===== src/rtl/hart_sched.sv =====
// hart_sched: round-robin fine-grained multithreading issue scheduler with per-hart PC table.
module hart_sched #(
    parameter int HART_NUM = 4,
    parameter int HART_ID_W = 2,
    parameter int PC_W = 32,
    parameter logic [PC_W-1:0] RESET_PC = '0
) (
    input  logic                 clk,
    input  logic                 reset,
    input  logic                 stall,
    input  logic                 id_hkill,
    input  logic                 id_hstart,
    input  logic                 id_hidle,
    input  logic [HART_ID_W-1:0] id_set_hid,
    input  logic [HART_ID_W-1:0] id_hs_id,
    input  logic [PC_W-1:0]      id_hs_pc,
    input  logic                 br_taken,
    input  logic [HART_ID_W-1:0] br_hart_id,
    input  logic [PC_W-1:0]      br_addr,
    output logic                 if_en,
    output logic [HART_ID_W-1:0] if_hart_id,
    output logic [PC_W-1:0]      if_pc,
    output logic [HART_NUM-1:0]  hart_active,
    output logic                 kill_flush,
    output logic [HART_ID_W-1:0] kill_hid
);
    logic [HART_NUM-1:0]  act_q, act_d;
    logic [PC_W-1:0]      pc_q [HART_NUM];
    logic [PC_W-1:0]      pc_d [HART_NUM];
    logic [HART_ID_W-1:0] last_q, last_d, hid_q, hid_d, khid_q, khid_d, sel, idx;
    logic [PC_W-1:0]      ifpc_q, ifpc_d;
    logic                 en_q, en_d, kf_q, kf_d, found, kill, start, issue;

    assign kill  = ~stall & (id_hkill | id_hidle);
    assign start = ~stall & id_hstart & ~act_q[id_hs_id] & ~(kill & (id_set_hid == id_hs_id));
    assign issue = ~stall & found;

    // descending scan so the nearest hart after last_q wins
    always_comb begin
        found = 1'b0;
        sel = last_q;
        idx = last_q;
        for (int k = HART_NUM; k >= 1; k--) begin
            idx = last_q + HART_ID_W'(k);
            if (act_q[idx]) begin
                found = 1'b1;
                sel = idx;
            end
        end
    end

    // redirect overrides the issue increment, start PC overrides both
    always_comb begin
        act_d = act_q;
        pc_d = pc_q;
        if (issue) pc_d[sel] = pc_q[sel] + PC_W'(4);
        if (br_taken) pc_d[br_hart_id] = br_addr;
        if (start) begin
            act_d[id_hs_id] = 1'b1;
            pc_d[id_hs_id] = id_hs_pc;
        end
        if (kill) act_d[id_set_hid] = 1'b0;
        en_d = stall ? en_q : found;
        hid_d = issue ? sel : hid_q;
        ifpc_d = issue ? pc_q[sel] : ifpc_q;
        last_d = issue ? sel : last_q;
        kf_d = kill & act_q[id_set_hid];
        khid_d = kf_d ? id_set_hid : khid_q;
    end

    always_ff @(posedge clk) begin
        if (reset) begin
            act_q <= HART_NUM'(1);
            for (int i = 0; i < HART_NUM; i++) pc_q[i] <= (i == 0) ? RESET_PC : '0;
            last_q <= HART_ID_W'(HART_NUM - 1);
            en_q <= 1'b0;
            hid_q <= '0;
            ifpc_q <= '0;
            kf_q <= 1'b0;
            khid_q <= '0;
        end else begin
            act_q <= act_d;
            pc_q <= pc_d;
            last_q <= last_d;
            en_q <= en_d;
            hid_q <= hid_d;
            ifpc_q <= ifpc_d;
            kf_q <= kf_d;
            khid_q <= khid_d;
        end
    end

    assign if_en = en_q;
    assign if_hart_id = hid_q;
    assign if_pc = ifpc_q;
    assign hart_active = act_q;
    assign kill_flush = kf_q;
    assign kill_hid = khid_q;
endmodule


===== config.mk =====
export PLATFORM = asap7
export DESIGN_NAME = hart_sched
export DESIGN_NICKNAME = d
export VERILOG_FILES = /design/src/rtl/hart_sched.sv
export SDC_FILE = /design/constraint.sdc
export NUM_CORES = 1
export LEC_CHECK = 0
export BUFFER_PORTS_ARGS = -buffer_cell BUFx2_ASAP7_75t_R
export CORE_ASPECT_RATIO = 0.6
export CORE_MARGIN = 0.75
export CORE_UTILIZATION = 50
export CORNER = BC
export CTS_BUF_LIST = BUFx4_ASAP7_75t_R BUFx8_ASAP7_75t_R
export DETAILED_ROUTE_END_ITERATION = 16
export PLACE_DENSITY = 0.71
export SYNTH_ARGS = -nofsm -noshare
export SYNTH_HDL_FRONTEND = slang
export SYNTH_SLANG_ARGS = --single-unit

===== constraint.sdc =====
# times in ps, capacitances in fF
create_clock -name clk -period 405 [get_ports clk]
set_input_delay 81 -clock clk [delete_from_list [all_inputs] [get_ports clk]]
set_output_delay 81 -clock clk [all_outputs]
set_load 5 [all_outputs]

**Yosys cells after proc, flatten, opt, wreduce, memory -nomap -nowiden**

Cells that the tools add are included.

- Mux-type cells: 40
- Reductions and logical operators: 5
- Equal/unequal tests: 1
- Shift operators: 0
- $add $sub $neg: 4
- Multiply operators: 0
- Bitwise logic cells: 17
- $lt $le $gt $ge: 14
- Div/mod/pow operators: 0

Operators with widths:

| cell | number |
|---|---|
| bitwise mux 128 bit | 3 |
| two-way mux 128 bit | 3 |
| demux 32 bit (select 2 bit) | 3 |
| two-way mux 32 bit | 5 |
| binary-select mux 32 bit (select 2 bit) | 1 |
| adder 32 x 3 -> 32 bit (second input constant) | 1 |
| less-than comparator 2 x 3 -> 1 bit (second input constant) | 6 |
| binary-select mux 1 bit (select 2 bit) | 6 |
| two-way mux 1 bit | 12 |
| greater-or-equal comparator 3 bit (second input constant) | 3 |
| less-than comparator 3 x 1 -> 1 bit (second input constant) | 3 |
| inverter 2 -> 3 bit | 3 |
| two-way mux 4 bit | 2 |
| AND 1 bit | 7 |
| two-way mux 2 bit | 3 |
| logical AND 1 bit | 5 |
| adder 2 bit (second input constant) | 2 |
| AND 4 bit | 1 |
| demux 1 bit (select 2 bit) | 2 |
| greater-or-equal comparator 2 x 1 -> 1 bit (second input constant) | 2 |
| inverter 4 bit | 1 |
| OR 4 bit | 1 |
| inverter 1 bit | 3 |
| adder 2 x 1 -> 2 bit (second input constant) | 1 |
| 2 further kinds | 2 |

- Bits in registers: 172
- Output and inout port bits: 42
- Latch bits: 0
- Memory bits (writable): 0
- ROM bits: 0
- Input bits: 77
- Memories kept: 0

**Depth between registers and ports, before layout**

Gate-level depths: netlist of the first run.

- Depth after elaboration: 17
- Depth in mapped cells: 15
- Depth with buffers taken out: 11

**Worst setup path before layout of the first run**

OpenSTA, ideal clock, no wires.

- Path kind: flip-flop to flip-flop
- Start point: register act_q[3], in the netlist hart_active[3]
- End point: register pc_q[94] in the netlist's numbering
- Path slack: 22.3 ps
- Arrival: 367.5 ps
- Cell stages (with the launch flop): 14
- Data required time: 389.8 ps
- Cells stage by stage: DFFHQNx1 -> INVx4 -> AO221x2 -> BUFx6f -> BUFx6f -> OA211x2 -> AO221x1 -> OA21x2 -> OR5x1 -> OR4x1 -> OR3x2 -> XNOR2x1 -> OAI21x1 -> AND3x2

- Cells in the longest elaborated chain, start to end: 16
- Elaborated cells between the ends (all ways): 37
- Those cells by class: add/sub: 1; order compare: 2; mux: 28; bitwise: 5; reduce/logical: 1

RTL lines:

| element | line | source |
|---|---|---|
| from (decl) | 27 | `logic [HART_NUM-1:0] act_q, act_d;` |
| from (signal assigned) | 82 | `act_q <= act_d;` |
| binary-select mux 1 bit (select 2 bit) | 45 | `if (act_q[idx]) begin` |
| two-way mux 1 bit (implied by the code) | 45 |  |
| two-way mux 2 bit (3 in a row) | 45 |  |
| inverter 2 -> 3 bit (implied by the code) | 56 | `if (issue) pc_d[sel] = pc_q[sel] + PC_W'(4);` |
| binary-select mux 32 bit (select 2 bit), or another cell as far along | 56 |  |
| two-way mux 32 bit (implied by the code) / logical AND 1 bit (equally long branches) | 56 |  |
| two-way mux 32 bit (implied by the code) | 56 |  |
| adder 32 x 3 -> 32 bit / demux 32 bit (select 2 bit) (equally long branches) | 56 |  |
| bitwise mux 128 bit | 56 |  |
| two-way mux 128 bit | 56 |  |
| bitwise mux 128 bit | 57 | `if (br_taken) pc_d[br_hart_id] = br_addr;` |
| two-way mux 128 bit | 57 |  |
| bitwise mux 128 bit | 60 | `pc_d[id_hs_id] = id_hs_pc;` |
| two-way mux 128 bit (*) | 58 | `if (start) begin` |
| to (signal assigned) | 83 | `pc_q <= pc_d;` |
| to (decl) | 28 | `logic [PC_W-1:0] pc_q [HART_NUM];` |

Mark *: on every way between the ends. The rest lies on a longest branch, timed or not. The select of a mux whose other input is x is not followed.
A chain may end at the register's enable or synchronous reset.

**Final worst setup path of the first run**

- Start point: register act_q[0], in the netlist hart_active[0]
- End point: register pc_q[94] in the netlist's numbering

The elaborated chain is that of the path after synthesis.

==> flow_metrics.py, run 1 <==
metrics = {
    "worst_setup_path": {
        "worst_r2r_path_depth": 11,
        "cp_slowest_stage_delay_ps": 54,
        "r2r_start": "hart_active[0]",
        "path_buf_inv": 1,
        "criticalPathCategory": "reg2reg",
        "endpoint_kind": "register",
        "cp_cell_sequence": "AO221x2, BUFx6f, OA211x2, AO221x1, OA21x2, OR3x1, OR4x1, OR3x2, XNOR2x1, OAI21x1, AND3x2",
        "startpoint_type": "register",
        "critPathSlowestCell": "DFFHQNx1",
        "rrSetupSlack_ps": 2,
        "critical-path-top-delay-family": "compound AO/OA/AOI/OAI gates",
        "required_ps": 447,
        "crit_arrival_ps": 445,
        "crit_path_max_fanout": 33,
        "r2r-end": "pc_q[94]",
    },
    "hold_path": {
        "min_path_type": "reg2reg",
        "min_from": "if_pc[27]",
        "holdPathEnd": "if_pc[27]",
        "hold_depth": 2,
    },
    "clock_tree": {
        "clkLatencyLatePin_ps": 51,
        "cts_buffers": 17,
        "ctsHoldBuffers": 0,
        "cts_setup_buffers": 0,
        "cts_sinks": 172,
        "tritoncts": "done",
        "clock_tree.root_cell": "BUFx8",
        "ctsHtreeMaxLevel": 4,
        "cts_resized": 0,
        "cts_buffer_depth": 2,
        "path_clk_slew_ps": 15,
    },
    "layout": {
        "area_growth_pct": 7.92,
        "diodes": 0,
        "fillers": 1781,
        "drive_gt1_share_pct": 41.7,
        "fin_nets": 1521,
    },
    "pwr": {
        "max-vdd-ir-drop_mv": 4.03,
        "p_leak_nw": 117,
        "power.total_mw": 2.00,
        "p_per_area_mw_per_mm2": 11000,
    },
    "die": {
        "die_h_um": 15.7,
        "pin_count": 119,
        "initial_core_util_pct": 50.8,
        "rows": 52,
        "die-area_sq_um": 396,
        "die_w_um": 25.2,
        "fp.coreArea_sq_um": 332,
    },
    "routing": {
        "wl_m2_um": 1940,
        "ant_nets": 0,
        "wl_m4_um": 1190,
        "vias": 15500,
        "drc": 0,
        "drt_pass1_iterations": 4,
        "drt-wirelength-per-cell_um": 3.48,
        "routed_wl_um": 5430,
        "wl_m3_um": 2170,
        "drt_iter0_markers": 636,
        "via_per_inst": 9.92,
    },
    "timing": {
        "max_slew_margin_pct": 49.2,
        "setup_viol": 0,
        "finalSetupTns_ps": 0,
        "fin_crit_ps": 403,
        "rsz0062_at_grt": "false",
        "clock.fmax_ghz": 2.48,
        "hold_viol": 0,
        "skew_ps": 4.07,
        "worstMarginPinSlew_ps": 162,
        "report.final.slew_viol_count": 0,
        "timing.final.crit_share_pct": 99.4,
    },
    "global_routing": {
        "overflow": 0,
        "grt_max_degree": 44,
        "grt_pass1_vias": 12700,
        "grt_pass1_wl_um": 7740,
        "grt_usage_pct": 16.1,
    },
    "logic_synthesis": {
        "synth_area_sq_um": 169,
        "synth_cell_type_count": 38,
        "syn-num-nets": 1450,
        "ys_warn_count": 1,
        "ys_seq_elements": 172,
        "ys_seq_area_share_pct": 29.7,
        "syn_area_per_cell_sq_um": 0.123,
        "post_synth_inst_count": 1373,
    },
    "placement": {
        "gp_congestion": 0.630,
        "io_buffers": 118,
        "dpl.hpwl_um": 3820,
    },
    "status": {
        "status": "finished, final reports clean",
    },
    "flow_run": {
        "max_cap_violations": 0,
    },
}
## placed cells by master, fill, tap and decap left out, types with 4 or more instances in the layout
master      n
NOR2x1     35
AO21x1     98
INVx4       4
NOR3x1      6
AND3x1     71
AND2x2     50
AND4x1      7
INVx1      71
OR2x2       8
OA211x2   177
OR4x1       6
OAI21x1    86
DFFHQNx1  172
BUFx8      18
BUFx3      54
XNOR2x2    13
BUFx6f     18
AND3x2      4
OAI22x1    17
NAND2x1    76
AO32x1      6
AOI21x1    26
AO221x1    69
OR3x1      88
OA21x2    127
BUFx2     118
## state kept, by name (all words and copies together), names as in the netlist
| name | flops |
|---|---|
| pc_q | 128 |
| if_pc | 32 |
| hart_active | 4 |
| if_hart_id | 2 |
| kill_hid | 2 |
| last_q | 2 |
| if_en | 1 |
| kill_flush | 1 |
## final cells by class
class	count	area, sq um	share of cell area, %
clock buffers	20	3.35	1.84
inverters	74	3.32	1.83
well taps	104	3.03	1.67
repair buffers	190	16.0	8.76
flip-flops and latches	172	50.2	27.6
clock inverters	12	1.30	0.713
multi-input cells	989	105	57.6
## Yosys cell counts
library cell	instances	area, sq um
BUFx3	3	0.262
AO221x1	69	10.1
AND5x1	1	0.117
INVx1	72	3.15
BUFx2	132	9.62
AND3x2	4	0.408
AND4x1	7	0.714
AO221x2	1	0.160
BUFx6f	2	0.292
OR3x2	1	0.102
OR2x2	8	0.700
XNOR2x2	13	2.08
DFFHQNx1	172	50.2
INVx4	1	0.0875
AO22x1	3	0.394
AND3x1	71	6.21
AOI221x1	3	0.612
NOR3x1	6	0.962
AO21x1	98	8.57
AND2x2	50	4.37
INVx3	1	0.0729
OR3x1	88	7.70
AO32x1	6	0.700
AOI22x1	3	0.437
OAI21x1	86	10.0
OR5x1	1	0.117
BUFx4f	1	0.117
OAI22x1	17	2.48
AOI21x1	26	3.03
AO22x2	1	0.146
XOR2x2	1	0.160
OR4x1	6	0.612
OA211x2	177	20.6
NAND2x1	76	6.65
AOI211x1	1	0.175
OA21x2	127	13.0
NOR2x1	35	3.06
XNOR2x1	3	0.525
## per-layer routing
layer / global-route usage, % / share of wire, % / up-vias
M6: 0 / 0.037 / 0
M4: 9.22 / 22 / 181
M3: 26.7 / 40 / 1858
M7: 0 / 0 / -
M1: - / - / 5235
M2: 40.7 / 36 / 8198
M5: 2.82 / 2.3 / 8
## power breakdown
| part | total, mW | internal [mW] | switching (mW) |
|---|---|---|---|
| clock network | 0.501 | 0.232 | 0.270 |
| registers | 0.770 | 0.729 | 0.0406 |
| logic | 0.727 | 0.332 | 0.395 |
## tightest hold or removal path: stages, from the launching register on
cell and delay [ps]:
DFFHQNx1 38, AND2x2 16, AOI211x1 7
## through the flow
| step | instances | setup slack (ps) | area (sq um) | hold slack, ps | util, % |
|---|---|---|---|---|---|
| floorplan | 1373 | 22.3 | 169 | 46.2 | - |
| global placement | 1529 | 21.7 | 177 | 47.8 | 53.4 |
| detailed placement | 1529 | 17.5 | 177 | 47.7 | 53.4 |
| CTS | 1561 | 19.3 | 182 | 48.0 | 54.8 |
| global route | 1561 | 6.63 | 182 | 48.2 | 54.8 |
| finish | 1561 | 2.24 | 182 | 48.0 | 54.8 |
## cell families (layout without fill, tap and decap cells)
family | count (synthesis) | after routing | share of synthesized area [%]
AO/OA/AOI/OAI | 618 | 618 | 41.7
AND/OR/NAND/NOR | 354 | 354 | 18.8
buffers and inverters | 212 | 296 | 8.07
flip-flops | 172 | 172 | 29.7
XOR/XNOR | 17 | 17 | 1.64
## worst max-delay path by stage
| stage | from | endpoint | depth (start not counted) |
|---|---|---|---|
| floorplan | hart_active[3] | pc_q[94] | 13 |
| global placement | hart_active[0] | pc_q[94] | 12 |
| detailed placement | hart_active[0] | pc_q[94] | 12 |
| CTS | hart_active[0] | pc_q[94] | 12 |
| global route | hart_active[0] | pc_q[94] | 11 |
| finish | hart_active[0] | pc_q[94] | 11 |
Note: power is estimated with default switching activity, not from simulation.
==> run 2, diff against run 1 <==
CELL_PAD_IN_SITES_DETAIL_PLACEMENT = 1   (was not set)
CELL_PAD_IN_SITES_GLOBAL_PLACEMENT = 2   (was not set)
CORE_UTILIZATION = 40   (was 50)
PLACE_DENSITY = not set   (was 0.71)
PLACE_DENSITY_LB_ADDON = 0.1   (was not set)
==> run 2 against run 1 <==
Count of clock-buffer cells in the layout shrank 2. Sequential share of layout area shrank 0.39 points. Wire length grew 15%. Final cell count grew 3.2%. Largest cell class unchanged. Core utilization shrank 10 points. Fmax grew 1.2%.
==> flow_metrics.py, run 2 (synthesis results as in run 1) <==
metrics = {
    "status": {
        "status": "finished, final reports clean",
    },
    "layout": {
        "final_common_cell": "OA211x2",
        "layout_common_cells": "177 x OA211x2, 172 x DFFHQNx1, 127 x OA21x2, 118 x BUFx2, 98 x AO21x1",
        "fin_nets": 1529,
        "multi_input_area_sq_um": 105,
        "final_cells": 1611,
        "area_growth_pct": 9.47,
        "diodes": 0,
        "area.sequential_sq_um": 50.2,
        "fin_area_sq_um": 185,
        "regMostFlops": "pc_q",
        "largest_reg_flops": 128,
        "drive_gt1_share_pct": 42.0,
        "fin_util_pct": 44.6,
        "fillers": 2696,
    },
    "timing": {
        "finalSetupTns_ps": 0,
        "setup_viol": 0,
        "max_slew_margin_pct": 52.5,
        "timing.final.crit_share_pct": 98.3,
        "clock.fmax_ghz": 2.51,
        "skew_ps": 5.70,
        "hold_viol": 0,
        "worstMarginPinSlew_ps": 152,
        "fin_crit_ps": 398,
        "report.final.slew_viol_count": 0,
        "rsz0062_at_grt": "false",
    },
    "clock_tree": {
        "cts_resized": 0,
        "cts_sinks": 172,
        "clkLatencyLatePin_ps": 53,
        "clock_tree.root_cell": "BUFx8",
        "cts_setup_buffers": 0,
        "cts_buffer_depth": 2,
        "path_clk_slew_ps": 17,
        "cts_buffers": 17,
        "ctsHoldBuffers": 0,
        "ctsHtreeMaxLevel": 4,
        "tritoncts": "done",
    },
    "worst_setup_path": {
        "required_ps": 451,
        "worst_r2r_path_depth": 12,
        "criticalPathCategory": "reg2reg",
        "r2r_start": "hart_active[1]",
        "startpoint_type": "register",
        "crit_arrival_ps": 444,
        "rrSetupSlack_ps": 7,
        "r2r-end": "pc_q[94]",
        "crit_path_max_fanout": 33,
        "endpoint_kind": "register",
    },
    "placement": {
        "io_buffers": 118,
        "gp_congestion": 0.621,
        "post_dp_cell_area_sq_um": 179,
        "dpl.hpwl_um": 4450,
        "dp.cells": 1579,
    },
    "die": {
        "die_w_um": 28.0,
        "initial_core_util_pct": 40.7,
        "fp.coreArea_sq_um": 414,
        "die-area_sq_um": 487,
        "die_h_um": 17.4,
        "pin_count": 119,
        "rows": 58,
    },
    "pwr": {
        "p_per_area_mw_per_mm2": 11000,
        "p_leak_nw": 118,
        "power.total_mw": 2.02,
        "max-vdd-ir-drop_mv": 3.23,
    },
    "hold_path": {
        "hold_depth": 3,
        "min_from": "br_addr[9]",
        "holdPathEnd": "pc_q[41]",
        "min_path_type": "in2reg",
    },
    "global_routing": {
        "grt_usage_pct": 15.1,
        "grt_pass1_vias": 13100,
        "overflow": 0,
        "grt_pass1_wl_um": 8750,
        "grt_max_degree": 44,
    },
    "routing": {
        "routed_wl_um": 6260,
        "wl_m2_um": 2640,
        "ant_nets": 0,
        "vias": 15600,
        "drt_iter0_markers": 604,
        "drt-wirelength-per-cell_um": 3.89,
        "wl_m4_um": 978,
        "wl_m3_um": 2550,
        "via_per_inst": 9.67,
        "drt_pass1_iterations": 4,
        "drc": 0,
    },
    "flow_run": {
        "max_cap_violations": 0,
    },
}
run 2: worst max-delay path by stage:
stage                         from        to  slack (ps)  depth (start not counted)
global placement    hart_active[1]  pc_q[94]          18                         12
floorplan           hart_active[3]  pc_q[94]          22                         13
global route        hart_active[1]  pc_q[94]         0.6                         12
detailed placement  hart_active[1]  pc_q[94]          15                         12
finish              hart_active[1]  pc_q[94]           7                         12
CTS                 hart_active[1]  pc_q[94]          16                         12
run 2: where the power goes:
| group | leakage, nW | switching (mW) | internal, mW |
|---|---|---|---|
| sequential | 27.8 | 0.0409 | 0.729 |
| clock | 3.72 | 0.286 | 0.221 |
| combinational | 86.1 | 0.409 | 0.337 |
run 2: per-stage QoR:
stage	setup slack, ps	hold slack [ps]
floorplan	22.3	46.2
global placement	18.2	47.9
detailed placement	14.8	48.5
CTS	15.9	45.6
global route	0.618	47.3
finish	6.94	47.8
run 2: final cells by class:
class | instances | area share [%]
Clock buffer | 18 | 1.67
Clock inverter | 14 | 1.19
Inverter | 74 | 1.80
Multi-Input combinational cell | 989 | 56.8
Sequential cell | 172 | 27.2
Tap cell | 146 | 2.31
Timing Repair Buffer | 198 | 9.05
run 2: worst max-delay path, cell delays in order (launching register included):
cell and delay (ps):
DFFHQNx1 51, INVx3 17, AOI22x1 18, BUFx3 32, OA211x2 38, AO221x1 27
OA21x2 16, OR4x1 30, OR3x1 39, OR3x2 38, XNOR2x1 28, OAI21x1 15
AND3x2 22
run 2: routing by layer:
layer  part of all wire [%]  up-vias  global-route usage (%)
M3                       41     1487                    25.5
M1                        -     5251                       -
M7                        0        -                       0
M2                       42     8706                    39.8
M5                      1.5        2                    1.78
M6                        0        0                       0
M4                       16      131                    6.67
==> run 3, diff against run 2 <==
SETUP_SLACK_MARGIN = 15.0   (was not set)
==> run 3 against run 2 <==
Global-route usage did not move. Clock skew fell by 0.76 ps. Non-clock buffer count rose by 2. Wire length is essentially flat.
==> flow_metrics.py, run 3 (synthesis results as in run 1) <==
metrics = {
    "status": {
        "status": "finished, final reports clean",
    },
    "die": {
        "fp.coreArea_sq_um": 414,
        "initial_core_util_pct": 40.7,
        "die-area_sq_um": 487,
        "rows": 58,
        "pin_count": 119,
        "die_h_um": 17.4,
        "die_w_um": 28.0,
    },
    "worst_setup_path": {
        "endpoint_kind": "register",
        "crit_path_max_fanout": 33,
        "crit_arrival_ps": 429,
        "required_ps": 450,
        "startpoint_type": "register",
        "rrSetupSlack_ps": 21,
        "path_buf_inv": 2,
        "criticalPathCategory": "reg2reg",
        "critical-path-top-delay-family": "simple AND/OR/NAND/NOR gates",
        "cp_cell_sequence": "INVx3, AOI22x1, BUFx4f, OA211x2, AO21x1, OA21x2, OR5x1, OR4x1, OR3x2, XNOR2x1, OAI21x1, AND3x2",
        "cp_slowest_stage_delay_ps": 51,
        "critPathSlowestCell": "DFFHQNx2",
    },
    "clock_tree": {
        "clock_tree.root_cell": "BUFx8",
        "ctsHoldBuffers": 0,
        "ctsHtreeMaxLevel": 4,
        "cts_sinks": 172,
        "tritoncts": "done",
        "cts_buffers": 17,
        "path_clk_slew_ps": 17,
        "cts_buffer_depth": 2,
        "clkLatencyLatePin_ps": 53,
    },
    "timing": {
        "timing.final.crit_share_pct": 94.8,
        "clock.fmax_ghz": 2.61,
        "setup_viol": 0,
        "rsz0062_at_grt": "false",
        "fin_crit_ps": 384,
        "finalSetupTns_ps": 0,
        "report.final.slew_viol_count": 0,
        "skew_ps": 4.93,
        "worstMarginPinSlew_ps": 154,
        "max_slew_margin_pct": 51.9,
        "holdWs_ps": 48.1,
        "hold_viol": 0,
    },
    "global_routing": {
        "overflow": 0,
        "grt_max_degree": 44,
        "grt_usage_pct": 15.1,
        "grt_pass1_wl_um": 8750,
        "grt_pass1_vias": 13100,
    },
    "pwr": {
        "p_per_area_mw_per_mm2": 10900,
        "pwr-share-clk_pct": 25.1,
        "switching_power_uw": 738,
        "switching_share_pct": 36.5,
        "p_comb_share_pct": 36.8,
        "power.total_mw": 2.02,
        "max-vdd-ir-drop_mv": 3.24,
        "p_leak_nw": 118,
        "seqPwrFrac_pct": 38.0,
        "intPower_mw": 1.29,
    },
    "routing": {
        "vias": 15600,
        "drt-wirelength-per-cell_um": 3.88,
        "ant_nets": 0,
        "via_per_inst": 9.67,
        "drc": 0,
        "drt_pass1_iterations": 4,
        "drt_iter0_markers": 558,
        "routed_wl_um": 6260,
    },
    "placement": {
        "dpl.hpwl_um": 4450,
        "gp_congestion": 0.621,
        "io_buffers": 118,
        "post_dp_cell_area_sq_um": 179,
    },
    "layout": {
        "fin_area_sq_um": 185,
        "diodes": 0,
        "area_growth_pct": 9.63,
        "largest_reg_flops": 128,
        "fin_nets": 1531,
        "fillers": 2695,
        "final_common_cell": "OA211x2",
        "layout_common_cells": "177 x OA211x2, 168 x DFFHQNx1, 127 x OA21x2, 118 x BUFx2, 98 x AO21x1",
        "drive_gt1_share_pct": 42.5,
        "regMostFlops": "pc_q",
    },
    "hold_path": {
        "min_path_type": "in2reg",
    },
    "flow_run": {
        "max_cap_violations": 0,
    },
}
==> run 3: changes by cell type in the layout (fill, tap and decap cells not counted) <==
cell      previous run  this run
BUFx3               61        62
BUFx4f               0         1
DFFHQNx1           172       168
DFFHQNx2             0         4
OR3x1               88        87
OR3x2                1         2
==> run 3: cell type report <==
class | instances | area, sq um | share of cell area (%)
flip-flops and latches | 172 | 50.2 | 27.2
clock buffers | 18 | 3.08 | 1.66
inverters | 74 | 3.32 | 1.80
well taps | 146 | 4.26 | 2.30
repair buffers | 200 | 16.9 | 9.15
multi-input cells | 989 | 105 | 56.7
clock inverters | 14 | 2.20 | 1.19
==> run 3: worst reg2reg max path: stages (launching register included) <==
cell,delay [ps]
DFFHQNx2,51
INVx3,15
AOI22x1,18
BUFx4f,31
OA211x2,41
AO21x1,24
OA21x2,22
OR5x1,36
OR4x1,37
OR3x2,35
XNOR2x1,28
OAI21x1,16
AND3x2,23
==> run 3: timing repair <==
action | CTS | global route
setup buffers | 0 | 2
endpoints found under the setup margin | 0 | 25
resized for setup | 0 | 7
==> run 3: metal layers <==
layer | vias to the layer above | wire length (um) | track usage, %
M7 | - | 0 | 0
M6 | 0 | 1 | 0
M5 | 4 | 100 | 1.78
M4 | 135 | 1030 | 6.67
M3 | 1519 | 2540 | 25.5
M2 | 8677 | 2580 | 39.8
M1 | 5256 | - | -
==> run 3: power groups by stage <==
stage	Clock (mW)	Combinational [mW]	Sequential, mW
final	0.509	0.746	0.770
after global routing	0.527	0.769	0.772
after CTS	0.507	0.736	0.769
after detailed placement	0	0.733	0.790
after global placement	0	0.730	0.791
after floorplan	0	0.589	0.781
==> run 3: per-stage QoR <==
step                utilization, %  std cells  setup slack, ps
floorplan                        -       1373             22.3
global placement              43.3       1579             18.2
CTS                           44.6       1611             15.9
detailed placement            43.3       1579             14.8
finish                        44.6       1613             21.1
global route                  44.6       1613             15.0
==> run 3: worst paths after layout <==
kind / start / endpoint / depth (start not counted)
setup / recovery: hart_active[1] / pc_q[94] / 12
hold / removal: br_addr[9] / pc_q[41] / 3
setup reg to reg: hart_active[1] / pc_q[94] / 12
hold reg to reg: kill_hid[0] / kill_hid[0] / 3
